==> src/rtl/ram_bist_ctrl.sv <==
// ram_bist_ctrl: march-style write/read/compare self-test initiator for one
// synchronous RAM port, with read-latency-aligned compare pipeline.
//
// Parameters:
//   DATA_WIDTH  RAM data width
//   ADDR_WIDTH  RAM address width (DEPTH = 2**ADDR_WIDTH)
//   RD_LAT      RAM read latency, 1 or 2 clocks
//   SEED        constant XORed into the address-derived pattern
//
// Ports:
//   clk_i        clock for controller and RAM port
//   rst_i        synchronous active-high reset
//   start_i      one-cycle start request, sampled only when idle
//   busy_o       test in progress
//   done_o       one-cycle completion pulse
//   pass_o       last completed test had zero mismatches
//   err_cnt_o    saturating mismatch count
//   fail_addr_o  address of the first mismatch
//   ram_we_o     RAM write enable
//   ram_addr_o   RAM address
//   ram_din_o    RAM write data
//   ram_dout_i   RAM read data
//
// Build option: define RAM_BIST_INV_PASS_EN to add a second
// write/read/drain sequence using the inverted pattern.

module ram_bist_ctrl #(
  parameter int                    DATA_WIDTH = 8,
  parameter int                    ADDR_WIDTH = 9,
  parameter int                    RD_LAT     = 1,
  parameter logic [DATA_WIDTH-1:0] SEED       = DATA_WIDTH'(8'hA5)
) (
  input  logic                  clk_i,
  input  logic                  rst_i,
  input  logic                  start_i,
  output logic                  busy_o,
  output logic                  done_o,
  output logic                  pass_o,
  output logic [15:0]           err_cnt_o,
  output logic [ADDR_WIDTH-1:0] fail_addr_o,
  output logic                  ram_we_o,
  output logic [ADDR_WIDTH-1:0] ram_addr_o,
  output logic [DATA_WIDTH-1:0] ram_din_o,
  input  logic [DATA_WIDTH-1:0] ram_dout_i
);

  if (RD_LAT < 1 || RD_LAT > 2) begin : g_bad_lat
    $error("ram_bist_ctrl: RD_LAT must be 1 or 2");
  end

  // Number of address bits that reach the pattern.
  localparam int EXT_W =
    (ADDR_WIDTH < DATA_WIDTH) ? ADDR_WIDTH : DATA_WIDTH;

  localparam logic [0:0] DRN_LAST = 1'(RD_LAT - 1);

  typedef enum logic [2:0] {
    S_IDLE,
    S_WRITE,
    S_READ,
    S_DRAIN,
    S_DONE
  } state_e;

  state_e                state_q, state_d;
  logic [ADDR_WIDTH-1:0] addr_q, addr_d;
  logic [0:0]            drn_q, drn_d;
  logic                  phase_q, phase_d;
  logic [15:0]           err_q, err_d;
  logic [ADDR_WIDTH-1:0] fail_q, fail_d;
  logic                  pass_q, pass_d;

  // Compare pipeline: one entry per outstanding read.
  logic                  pv_q [RD_LAT];
  logic [ADDR_WIDTH-1:0] pa_q [RD_LAT];
  logic [DATA_WIDTH-1:0] pd_q [RD_LAT];

  logic                  addr_last;
  logic [DATA_WIDTH-1:0] exp_pat;
  logic                  cmp_vld;
  logic                  mism;

  function automatic logic [DATA_WIDTH-1:0] pat(
    input logic [ADDR_WIDTH-1:0] a
  );
    logic [DATA_WIDTH-1:0] e;
    e = '0;
    e[EXT_W-1:0] = a[EXT_W-1:0];
    return e ^ SEED;
  endfunction

  assign addr_last = (addr_q == '1);

  // Second pass (if built) uses the bitwise-inverted pattern.
  assign exp_pat = pat(addr_q) ^ {DATA_WIDTH{phase_q}};

  // ---------------------------------------------------------------
  // State register
  // ---------------------------------------------------------------
  always_ff @(posedge clk_i) begin
    if (rst_i) begin
      state_q <= S_IDLE;
      addr_q  <= '0;
      drn_q   <= '0;
      phase_q <= 1'b0;
      err_q   <= '0;
      fail_q  <= '0;
      pass_q  <= 1'b0;
    end else begin
      state_q <= state_d;
      addr_q  <= addr_d;
      drn_q   <= drn_d;
      phase_q <= phase_d;
      err_q   <= err_d;
      fail_q  <= fail_d;
      pass_q  <= pass_d;
    end
  end

  // ---------------------------------------------------------------
  // Next-state logic
  // ---------------------------------------------------------------
  always_comb begin
    state_d = state_q;
    addr_d  = addr_q;
    drn_d   = drn_q;
    phase_d = phase_q;
    unique case (state_q)
      S_IDLE: begin
        if (start_i) begin
          state_d = S_WRITE;
          addr_d  = '0;
          phase_d = 1'b0;
        end
      end
      S_WRITE: begin
        addr_d = addr_q + 1'b1;
        if (addr_last) begin
          state_d = S_READ;
        end
      end
      S_READ: begin
        addr_d = addr_q + 1'b1;
        if (addr_last) begin
          state_d = S_DRAIN;
          drn_d   = '0;
        end
      end
      S_DRAIN: begin
        drn_d = drn_q + 1'b1;
        if (drn_q == DRN_LAST) begin
          drn_d = '0;
`ifdef RAM_BIST_INV_PASS_EN
          if (!phase_q) begin
            state_d = S_WRITE;
            phase_d = 1'b1;
          end else begin
            state_d = S_DONE;
          end
`else
          state_d = S_DONE;
`endif
        end
      end
      S_DONE: begin
        state_d = S_IDLE;
      end
      default: begin
        state_d = S_IDLE;
      end
    endcase
  end

  // ---------------------------------------------------------------
  // Compare and result bookkeeping
  // ---------------------------------------------------------------
  assign cmp_vld = pv_q[RD_LAT-1] &&
                   ((state_q == S_READ) || (state_q == S_DRAIN));
  assign mism    = cmp_vld && (ram_dout_i != pd_q[RD_LAT-1]);

  always_comb begin
    err_d  = err_q;
    fail_d = fail_q;
    pass_d = pass_q;
    if ((state_q == S_IDLE) && start_i) begin
      err_d  = '0;
      fail_d = '0;
      pass_d = 1'b0;
    end else if (mism) begin
      if (err_q != '1) begin
        err_d = err_q + 16'd1;
      end
      // A zero count means no earlier mismatch in this test.
      if (err_q == '0) begin
        fail_d = pa_q[RD_LAT-1];
      end
    end
    // Verdict includes the compare happening in the last drain cycle.
    if ((state_q == S_DRAIN) && (state_d == S_DONE)) begin
      pass_d = (err_d == '0);
    end
  end

  // Read tag pipeline, aligned to the RAM read latency.
  always_ff @(posedge clk_i) begin
    if (rst_i) begin
      for (int i = 0; i < RD_LAT; i++) begin
        pv_q[i] <= 1'b0;
        pa_q[i] <= '0;
        pd_q[i] <= '0;
      end
    end else begin
      pv_q[0] <= (state_q == S_READ);
      pa_q[0] <= addr_q;
      pd_q[0] <= exp_pat;
      for (int i = 1; i < RD_LAT; i++) begin
        pv_q[i] <= pv_q[i-1];
        pa_q[i] <= pa_q[i-1];
        pd_q[i] <= pd_q[i-1];
      end
    end
  end

  // ---------------------------------------------------------------
  // Output logic
  // ---------------------------------------------------------------
  always_comb begin
    busy_o      = (state_q == S_WRITE) ||
                  (state_q == S_READ)  ||
                  (state_q == S_DRAIN);
    done_o      = (state_q == S_DONE);
    pass_o      = pass_q;
    err_cnt_o   = err_q;
    fail_addr_o = fail_q;
    ram_we_o    = (state_q == S_WRITE);
    ram_addr_o  = addr_q;
    ram_din_o   = (state_q == S_WRITE) ? exp_pat : '0;
  end

endmodule

==> config.mk <==
export PLATFORM = asap7
export DESIGN_NAME = ram_bist_ctrl
export DESIGN_NICKNAME = d
export VERILOG_FILES = /design/src/rtl/ram_bist_ctrl.sv
export SDC_FILE = /design/constraint.sdc
export NUM_CORES = 1
export LEC_CHECK = 0
export BUFFER_PORTS_ARGS = -buffer_cell BUFx2_ASAP7_75t_R
export CELL_PAD_IN_SITES_DETAIL_PLACEMENT = 1
export CELL_PAD_IN_SITES_GLOBAL_PLACEMENT = 1
export CORE_ASPECT_RATIO = 1.5
export CORE_UTILIZATION = 40
export CORNER = BC
export DETAILED_ROUTE_END_ITERATION = 12
export GPL_ROUTABILITY_DRIVEN = 0
export PLACE_DENSITY_LB_ADDON = 0.1
export SKIP_LAST_GASP = 1
export SLEW_MARGIN = 10
export SYNTH_ARGS = -nofsm -noshare
export SYNTH_HDL_FRONTEND = slang
export SYNTH_SLANG_ARGS = --single-unit
==> constraint.sdc <==
# times in ps, capacitances in fF
create_clock -name clk_i -period 350 [get_ports clk_i]
set_input_delay 0 -clock clk_i [delete_from_list [all_inputs] [get_ports clk_i]]
set_output_delay 0 -clock clk_i [all_outputs]
set_load 10 [all_outputs]
After elaboration in Yosys (flattened, before gate mapping). Memories as Yosys holds them, arrays and structs flattened. A register that Yosys moved wholly into a read port is not among the register bits. Cells that the tools add are included.

Add/subtract/negate cells: 3. Multiply operators: 0. Div/mod/pow operators: 0. $lt $le $gt $ge: 0. Equal/unequal tests: 10. Shift-type cells: 0. Mux-type cells: 25. Bitwise logic cells: 1. Reductions and logical operators: 21.

Operators by type and width (count): 2-to-1 mux 16 bit (3); zero test 16 bit (2); 2-to-1 mux 9 bit (2); one-hot mux 9 bit (2 select lines) (1); adder 16 x 1 -> 16 bit (second input constant) (1); 2-to-1 mux 8 bit (2); != test 16 bit (second input constant) (1); 2-to-1 mux 3 bit (4); one-hot mux 3 bit (4 select lines) (1); 2-to-1 mux 1 bit (11); adder 9 x 1 -> 9 bit (second input constant) (1); equality test 9 bit (second input constant) (1); OR reduction 9 bit (1); != test 8 bit (1); OR reduction 8 bit (1); equality test 3 x 2 -> 1 bit (second input constant) (2); equality test 3 bit (second input constant) (2); AND reduction 2 bit (3); nonzero test 2 bit (3); logical AND 1 bit (4); != test 2 bit (second input constant) (2); inverter 4 bit (1); OR reduction 2 bit (2); equality test 3 x 1 -> 1 bit (second input constant) (1); other kinds (5) (7).

Flip-flop bits (word level): 30. Bits in latches: 0. Memory bits (writable): 18. Bits in read-only memories: 0. Input port bits: 11. Output and inout port bits: 46. Word-level logic and storage cells: 68. Memories kept: 3.

Memory list: pa_q (words 1, bits a word 9, rd ports 1, clocked after Yosys merged registers in 1, write ports 1, line 75) `logic [ADDR_WIDTH-1:0] pa_q [RD_LAT];`; pd_q (words 1, bits a word 8, rd ports 1, clocked after Yosys merged registers in 0, write ports 1, line 76) `logic [DATA_WIDTH-1:0] pd_q [RD_LAT];`; pv_q (words 1, bits a word 1, rd ports 1, clocked after Yosys merged registers in 0, write ports 1, line 74) `logic pv_q [RD_LAT];`.

Longest topological paths before layout. Gate-level depths: netlist of run 1.

Word-level depth: 8. Gate-level depth with buffers: 9. Mapped depth without buffers: 8.

Worst setup path after synthesis of run 1. OpenSTA, ideal clock, no wires.

Path kind: reg-to-reg. Start: register err_q[2], in the netlist err_cnt_o[2]. End: register pass_q, in the netlist pass_o. Setup time: 15.0 ps. Data arrival time: 266.4 ps. Required time: 335.0 ps. Setup slack: 68.6 ps. Stages on the path, launching flop included: 10. Path buffers: 1. Period minus slack after synthesis: 281.4 ps. Cells stage by stage: DFFHQNx1 OR5x1 BUFx6f OR3x2 OR4x1 OR3x1 AOI22x1 AND5x1 AO32x1 AO21x2.

Cells in the longest elaborated chain, start to end: 6. Elaborated cells between the ends (all ways): 7. Classes of those cells: add/sub: 1; eq/ne: 1; mux: 4; reduce/logical: 1.

Ends and longest elaborated chain: start: declaration (line 69) `logic [15:0] err_q, err_d;`; start signal: assignment (line 114) `err_q <= err_d;`; adder 16 x 1 -> 16 bit / != test 16 bit (equally long branches) (line 191, 190); 2-to-1 mux 16 bit (line 190) `if (err_q != '1) begin`; 2-to-1 mux 16 bit (*) (line 189) `end else if (mism) begin`; 2-to-1 mux 16 bit (*) (line 185) `if ((state_q == S_IDLE) && start_i) begin`; zero test 16 bit (*) (line 200) `pass_d = (err_d == '0);`; 2-to-1 mux 1 bit (*) (line 199) `if ((state_q == S_DRAIN) && (state_d == S_DONE)) begin`; end signal: assignment (line 116) `pass_q <= pass_d;`; end: declaration (line 71) `logic pass_q, pass_d;`.

Mark *: on every way between the ends. The rest lies on a longest branch, timed or not. A chain may end at the register's enable or synchronous reset.

Worst setup path after layout of run 1. Ends and elaborated chain as after synthesis.

==> impl_metrics.json, run 1 <==
{
  "outcome": "complete, no violations",
  "synth-simple-area-share_pct": 30.0,
  "worst_skew_pair.late_latency_ps": 45,
  "final_nets": 384,
  "wl_on_m2_um": 307,
  "drtPass1Iterations": 4,
  "total_leakage_power_uw": 0.0287,
  "root_buf_cell": "BUFx4",
  "postLayoutSetupSlackWorst_ps": 57.6,
  "die_width_um": 10.1,
  "antennaDiodeCount": 0,
  "grt_start_max_net_pins": 27,
  "worst-r2r-setup-slack_ps": 58,
  "layout.cells.most_common": "BUFx2",
  "ys_ff_latch": 52,
  "compound_cell_area_share_of_the_yosys_netlist_pct": 17.6,
  "syn-cell-area_um2": 39.2,
  "timing.setup.tns_ps": 0,
  "boundaryPins": 57,
  "ctsLongestPathBuffers": 2,
  "synth.top_cell.area_share_pct": 38.7,
  "grt_pass1_wl_mm": 1.33,
  "m3RoutedLength_um": 454,
  "tightest_slew_ps": 119,
  "multiInputGateArea_um2": 20.4,
  "post_synth_net_total": 333,
  "worst_setup_hold_path_clk_slew_ps": 22,
  "startpoint": "err_cnt_o[2]",
  "critPathKind": "reg2reg",
  "combined_flip_flop_and_latch_cell_area_um2": 15.2,
  "cts.repair_timing.setup_buffer_count": 0,
  "cts_repair_resize_count": 0,
  "unrepaired_setup_endpoints_after_global_routing": "no",
  "remaining_global_route_overflow": 0,
  "synth.area.top_cells": "DFFHQNx1 (39%), NOR2x1 (7.4%), INVx1 (5.9%)",
  "hold_violations_final": 0,
  "routed-wl-m4_um": 48,
  "die_area_um2": 142,
  "powerDensity_mw_per_mm2": 8610,
  "area_delta_synth_final_pct": 16.6,
  "starting_drt_drc_count": 50,
  "end_kind": "flip-flop",
  "cp.arrival_ps": 332,
  "min_path_type": "in2reg",
  "design_power_total_uw": 394,
  "numPortBuffers": 56,
  "critPathMaxFanout": 8,
  "dominant_cell_type_by_area_after_synthesis": "DFFHQNx1",
  "final.period_utilization_pct": 83.6,
  "crit_path_start_kind": "flip-flop",
  "layout_min_cycle_time_ps": 292,
  "detailedPlacementHpwl_um": 666,
  "adder_and_majority_cell_fraction_of_the_synthesized_area_pct": 0,
  "post_synth_num_cell_types": 30,
  "initial_core_util_pct": 41.0,
  "synthCells": 322,
  "detailedPlace.worstSlack_ps": 54.9,
  "hold_path_startpoint": "start_i",
  "vias_in_the_first_global_route": 2814,
  "crit-reg2reg-launch": "err_cnt_o[2]",
  "ys_warn_count": 1,
  "fin_worst_skew_ps": 3.38,
  "total_drc_errors_in_the_routed_layout": 0,
  "cap_viol_max_count": 0,
  "layout-drive-gt1-share_pct": 35.6,
  "tritoncts_num_sinks": 52,
  "setup-violations-final": 0,
  "vias": 2850,
  "critPathRequiredTime_ps": 389,
  "floorplan.core_area_um2": 95.6,
  "max_freq_mhz": 3420,
  "antenna_violating_nets_post_route": 0,
  "timing.max_slew.rel_slack_pct": 62.7,
  "die_h_um": 14.1,
  "wl_um": 844,
  "post_drt_via_cell_ratio": 6.17,
  "post_synth.cell_area_avg_um2": 0.122,
  "fill_cells": 677,
  "synth_comb_area_leader": "simple AND/OR/NAND/NOR gates",
  "tritoncts": "done",
  "final_cells": 462,
  "vdd_ir_max_v": 0.00250,
  "final_max_slew_viol_count": 0,
  "globalRouteTotalUtil_pct": 7.49,
  "cts_made_buffers": 5,
  "layout.cells.most_common_list": "BUFx2 (59), INVx1 (53), DFFHQNx1 (52)",
  "synth-seq-area-share_pct": 38.7,
  "dp.cells": 451,
  "drt-wirelength-per-cell_um": 1.83,
  "cts-htree-levels": 2,
  "yosys.area_share.xor_xnor_pct": 4.50,
  "placementRows": 44
}
## layer usage
| metal | vias up | GRT usage [%] | part of all wire (%) |
|---|---|---|---|
| M1 | 1163 | - | - |
| M2 | 1534 | 14.0 | 36 |
| M3 | 120 | 17.0 | 54 |
| M4 | 33 | 2.15 | 5.7 |
| M5 | 0 | 2.89 | 3.9 |
| M6 | 0 | 0 | 0 |
| M7 | - | 0 | 0 |
## area by class of cell
class | count | share of cell area, %
Timing Repair Buffer | 61 | 9.79
Inverter | 53 | 5.07
Multi-Input combinational cell | 200 | 44.6
Tap cell | 88 | 5.61
Clock buffer | 6 | 1.37
Sequential cell | 52 | 33.2
Clock inverter | 2 | 0.383
## worst max-delay path: stages, from the launching register on
cell	delay, ps
DFFHQNx1	53
OR5x1	54
OR3x2	39
OR4x1	36
OR3x1	25
AOI22x1	14
AND5x1	32
AO32x1	19
AO21x2	15
## synth_stat cells (all sizes together)
master	instances
DFFHQN	52
AND4	5
BUF	17
AOI22	1
OR4	7
AO21	15
NAND3	1
AND5	3
OA211	12
AND3	6
XNOR2	3
INV	53
NAND2	15
OAI22	1
NOR3	4
AND2	20
AO221	4
AO32	2
NOR2	33
OR2	5
OR3	24
XOR2	8
OR5	3
AOI21	7
OAI21	7
OA21	14
## per-stage QoR
step           utilization (%)  hold slack [ps]  cell area, um2
2_1_floorplan                -             15.9            39.2
3_3_place_gp              46.8             39.7            44.7
3_5_place_dp              46.8             38.3            44.7
4_1_cts                   47.8             2.26            45.7
5_1_grt                   47.8             2.37            45.7
6_report                  47.8             2.92            45.7
## path summary, 6_finish.rpt
check,to,depth (start not counted)
setup / recovery,pass_o,8
hold reg to reg,pa_q[0][3],1
hold / removal,pass_o,4
setup reg to reg,pass_o,8
## what timing repair did
action	CTS	global route
endpoints found under the hold margin	26	0
hold buffers	3	0
setup endpoints to repair	0	0
## where the power goes
part           internal (uW)  switching (uW)  total [uW]  leakage, uW
sequential               224            2.16         226      0.00852
clock                   45.5            77.0         122     0.000598
combinational           16.9            28.5        45.4       0.0196
total                    286             108         394       0.0287
## state kept, by name, indices dropped and copies added, names as in the netlist
name and count:
err_cnt_o 16, fail_addr_o 9, pv_q 1, pd_q 4, ram_addr_o 9, pass_o 1
pa_q 9, state_q 3
## cell families (layout without fill, tap and decap cells)
group	count (synthesis)	count (layout)
and+or+nand+nor	126	126
DFF	52	52
xor gates and xnor gates	11	11
buffers and inverters	70	122
AOI/OAI and AO/OA	63	63
Power figures use the tool's default switching activity.
==> run 2, diff against run 1 <==
==> constraint.sdc (replaced) <==
# times in ps, capacitances in fF
create_clock -name clk_i -period 300 [get_ports clk_i]
set_input_delay 0 -clock clk_i [delete_from_list [all_inputs] [get_ports clk_i]]
set_output_delay 0 -clock clk_i [all_outputs]
set_load 10 [all_outputs]
==> impl_metrics.json, run 2 (same netlist as run 1, synthesis figures left out) <==
{
  "final.period_utilization_pct": 91.5,
  "timing.setup.tns_ps": 0,
  "ctsLongestPathBuffers": 2,
  "cap_viol_max_count": 0,
  "globalRouteTotalUtil_pct": 8.06,
  "layout_min_cycle_time_ps": 274,
  "critPathMaxFanout": 12,
  "layout-drive-gt1-share_pct": 37.9,
  "max_freq_mhz": 3640,
  "numPortBuffers": 56,
  "number_of_flip_flops_in_the_largest_register": 16,
  "drt-wirelength-per-cell_um": 1.88,
  "final_cells": 476,
  "min_path_type": "in2reg",
  "cts-htree-levels": 2,
  "die_h_um": 14.1,
  "final_nets": 398,
  "tritoncts": "done",
  "area_delta_synth_final_pct": 20.1,
  "die_width_um": 10.1,
  "cts_made_buffers": 5,
  "vias_in_the_first_global_route": 3037,
  "grt_pass1_wl_mm": 1.43,
  "layout.cells.most_common_list": "BUFx2 (60), INVx1 (53), DFFHQNx1 (52)",
  "setup-violations-final": 0,
  "starting_drt_drc_count": 39,
  "grt_start_max_net_pins": 28,
  "tightest_slew_ps": 120,
  "powerDensity_mw_per_mm2": 10200,
  "critPathKind": "reg2reg",
  "total_leakage_power_uw": 0.0309,
  "fin_worst_skew_ps": 3.71,
  "placementRows": 44,
  "end_kind": "flip-flop",
  "wl_um": 895,
  "floorplan.core_area_um2": 95.6,
  "drtPass1Iterations": 4,
  "unrepaired_setup_endpoints_after_global_routing": "no",
  "hold_violations_final": 0,
  "antenna_violating_nets_post_route": 0,
  "total_drc_errors_in_the_routed_layout": 0,
  "initial_core_util_pct": 41.0,
  "remaining_global_route_overflow": 0,
  "vdd_ir_max_v": 0.00268,
  "root_buf_cell": "BUFx4",
  "vias": 2960,
  "antennaDiodeCount": 0,
  "outcome": "complete, no violations",
  "dp.cells": 464,
  "worst_skew_pair.late_latency_ps": 46,
  "die_area_um2": 142,
  "tritoncts_num_sinks": 52,
  "worst_setup_hold_path_clk_slew_ps": 24,
  "detailedPlacementHpwl_um": 720,
  "final_max_slew_viol_count": 0,
  "post_drt_via_cell_ratio": 6.22,
  "cp.arrival_ps": 313,
  "critPathRequiredTime_ps": 339,
  "boundaryPins": 57,
  "timing.max_slew.rel_slack_pct": 62.5,
  "crit_path_start_kind": "flip-flop",
  "fill_cells": 698,
  "layout.cells.most_common": "BUFx2"
}
[run 2: worst paths after layout]
kind                       from         end  slack, ps  depth (start not counted)
setup / recovery     pa_q[0][6]      pass_o         26                          9
hold / removal          start_i      pass_o          2                          4
setup reg to reg     pa_q[0][6]      pass_o         26                          9
hold reg to reg   ram_addr_o[8]  pa_q[0][8]         44                          1
[run 2: layout make-up]
type                       instances  area, um2  share of cell area, %
multi-input combinational        200       20.4                   43.3
sequential                        52       15.2                   32.2
timing repair buffer              75       5.69                   12.1
tap                               88       2.57                   5.45
inverter                          53       2.32                   4.92
clock buffer                       6      0.744                   1.58
clock inverter                     2      0.219                  0.464
[run 2: power breakdown]
group | switching [uW] | leakage, uW | total, uW | internal [uW]
Sequential | 1.70 | 0.00852 | 263 | 261
Combinational | 34.3 | 0.0216 | 54.9 | 20.5
Clock | 95.4 | 0.000788 | 165 | 69.1
Total | 131 | 0.0309 | 482 | 351
[run 2: metal layers]
layer | routed length [um] | share of wire (%) | GRT usage, %
M5 | 45 | 5.0 | 3.48
M2 | 302 | 34 | 14.2
M3 | 490 | 55 | 18.9
M7 | 0 | 0 | 0
M6 | 0 | 0 | 0
M4 | 56 | 6.3 | 2.10
[run 2: per-stage QoR]
stage          util (%)  instance area [um2]  total power (uW)  setup WS, ps  hold WS [ps]
3_5_place_dp       48.0                 45.9               328          25.1          39.2
3_3_place_gp       48.0                 45.9               328          27.8          39.8
5_1_grt            49.3                 47.1               492          20.1          1.26
4_1_cts            49.3                 47.1               486          27.8         0.539
6_report           49.3                 47.1               482          25.6          2.12
2_1_floorplan         -                 39.2               318          18.6          15.9
[run 2: what timing repair did]
action / in CTS / in global routing
hold buffers: 4 / 0
endpoints found under the hold margin: 25 / 0
setup buffers: 0 / 0
gates resized for setup: 0 / 0
[run 2: critical path, stage by stage (launching register included)]
cell and delay, ps:
DFFHQNx1 43, XOR2x2 26, AND4x1 26, AO21x1 43, BUFx3 31, NOR2x1 11
XNOR2x2 23, AND5x1 27, AO32x1 18, AO21x2 15
==> run 3, diff against run 2 <==
--- a/config.mk
+++ b/config.mk
@@ -9,7 +9,7 @@
 export CELL_PAD_IN_SITES_DETAIL_PLACEMENT = 1
 export CELL_PAD_IN_SITES_GLOBAL_PLACEMENT = 1
 export CORE_ASPECT_RATIO = 1.5
-export CORE_UTILIZATION = 40
+export CORE_UTILIZATION = 39
 export CORNER = BC
 export DETAILED_ROUTE_END_ITERATION = 12
 export GPL_ROUTABILITY_DRIVEN = 0
==> constraint.sdc (replaced) <==
# times in ps, capacitances in fF
create_clock -name clk_i -period 235 [get_ports clk_i]
set_input_delay 0 -clock clk_i [delete_from_list [all_inputs] [get_ports clk_i]]
set_output_delay 0 -clock clk_i [all_outputs]
set_load 10 [all_outputs]
==> impl_metrics.json, run 3 (same netlist as run 1, synthesis figures left out) <==
{
  "outcome": "finished, violations left",
  "failed_checks": "negative setup slack",
  "grt_pass1_wl_mm": 1.45,
  "globalRouteTotalUtil_pct": 7.89,
  "powerDensity_mw_per_mm2": 13200,
  "timing.setup.tns_ps": -6.60,
  "drt-wirelength-per-cell_um": 1.76,
  "end_kind": "flip-flop",
  "total_drc_errors_in_the_routed_layout": 0,
  "die_width_um": 10.2,
  "total_leakage_power_uw": 0.0359,
  "detailedPlace.worstSlack_ps": -9.02,
  "cp.arrival_ps": 281,
  "tritoncts": "done",
  "antenna_violating_nets_post_route": 0,
  "number_of_flip_flops_in_the_largest_register": 16,
  "grt_start_max_net_pins": 21,
  "postLayoutSetupSlackWorst_ps": -6.60,
  "initial_core_util_pct": 39.6,
  "layout.cells.most_common_list": "BUFx2 (61), INVx1 (53), DFFHQNx1 (51)",
  "final_max_slew_viol_count": 0,
  "vias_in_the_first_global_route": 3073,
  "die_h_um": 14.3,
  "die_area_um2": 145,
  "m3RoutedLength_um": 502,
  "critPathMaxFanout": 4,
  "wl_um": 900,
  "design_power_total_uw": 668,
  "layout-drive-gt1-share_pct": 43.1,
  "setup-violations-final": 1,
  "final.period_utilization_pct": 103,
  "placementRows": 45,
  "unrepaired_setup_endpoints_after_global_routing": "yes",
  "vias": 3056,
  "cts.repair_timing.setup_buffer_count": 0,
  "detailedPlacementHpwl_um": 741,
  "worst_skew_pair.late_latency_ps": 46,
  "remaining_global_route_overflow": 0,
  "cts-htree-levels": 2,
  "final_nets": 430,
  "antennaDiodeCount": 0,
  "layout.cells.most_common": "BUFx2",
  "root_buf_cell": "BUFx4",
  "fill_cells": 751,
  "crit_path_start_kind": "flip-flop",
  "timing.max_slew.rel_slack_pct": 81.2,
  "critPathKind": "reg2reg",
  "critPathSlowestCell": "DFFHQNx1",
  "tritoncts_num_sinks": 52,
  "routed-wl-m4_um": 61,
  "critPathRequiredTime_ps": 274,
  "drtPass1Iterations": 4,
  "max_freq_mhz": 4140,
  "worst_setup_hold_path_clk_slew_ps": 22,
  "layout_min_cycle_time_ps": 242,
  "critPathTopFamily": "simple AND/OR/NAND/NOR gates",
  "vdd_ir_max_v": 0.00364,
  "worstPathBufferInverterCount": 0,
  "numPortBuffers": 56,
  "fin_worst_skew_ps": 4.12,
  "starting_drt_drc_count": 30,
  "post_drt_via_cell_ratio": 5.99,
  "ctsLongestPathBuffers": 2,
  "cap_viol_max_count": 0,
  "cts_made_buffers": 5,
  "tightest_slew_ps": 60.1,
  "wl_on_m2_um": 306,
  "path_cells": "OR5x1, OR3x2, OR4x1, OR3x1, AOI22x1, AND5x1, AO32x1, AO21x2",
  "hold_violations_final": 0,
  "floorplan.core_area_um2": 99.1,
  "min_path_type": "in2reg",
  "max_stage_delay_ps": 41,
  "boundaryPins": 57,
  "area_delta_synth_final_pct": 29.0
}
## run 3: metrics by stage
| step | cells | util, % | hold slack, ps | cell area (um2) |
|---|---|---|---|---|
| finish | 510 | 51.1 | 10.5 | 50.6 |
| global route | 510 | 51.1 | 10.8 | 50.6 |
| CTS | 510 | 51.1 | 9.61 | 50.6 |
| detailed placement | 497 | 49.2 | 23.2 | 48.7 |
| global placement | 497 | 49.2 | 23.0 | 48.7 |
| floorplan | 322 | - | 17.3 | 39.2 |
## run 3: worst paths after layout
kind | from | endpoint | slack, ps | cells past startpoint
max | err_cnt_o[4] | pass_o | -7 | 8
min | rst_i | err_cnt_o[3] | 11 | 5
max reg2reg | err_cnt_o[4] | pass_o | -7 | 8
min reg2reg | ram_addr_o[3] | pa_q[0][3] | 44 | 1
## run 3: power by group
| group | total (uW) | internal, uW | switching (uW) |
|---|---|---|---|
| sequential | 335 | 333 | 2.08 |
| clock | 260 | 141 | 119 |
| combinational | 73.2 | 28.6 | 44.6 |
## run 3: routing by layer
layer / track usage, % / share of wire (%)
M2: 14.8 / 34
M3: 18.3 / 56
M6: 0 / 0
M5: 2.63 / 3.4
M4: 2.01 / 6.8
M7: 0 / 0
## run 3: area by class of cell
class	count	area, um2	area share, %
Inverter	53	2.32	4.58
Timing Repair Buffer	107	8.53	16.9
Clock inverter	1	0.321	0.634
Tap cell	90	2.62	5.19
Clock buffer	7	1.18	2.33
Multi-Input combinational cell	200	20.4	40.4
Sequential cell	52	15.2	30.0
## run 3: worst min-delay path, cell delays in order
cell and delay [ps]:
BUFx2 10, BUFx2 11, BUFx2 16, BUFx2 21, NOR2x1 10
## run 3: what timing repair did
action,4_1_cts,5_1_grt
endpoints found under the hold margin,12,0
hold buffers,5,0
gates resized for setup,1,0
endpoints found under the setup margin,1,1
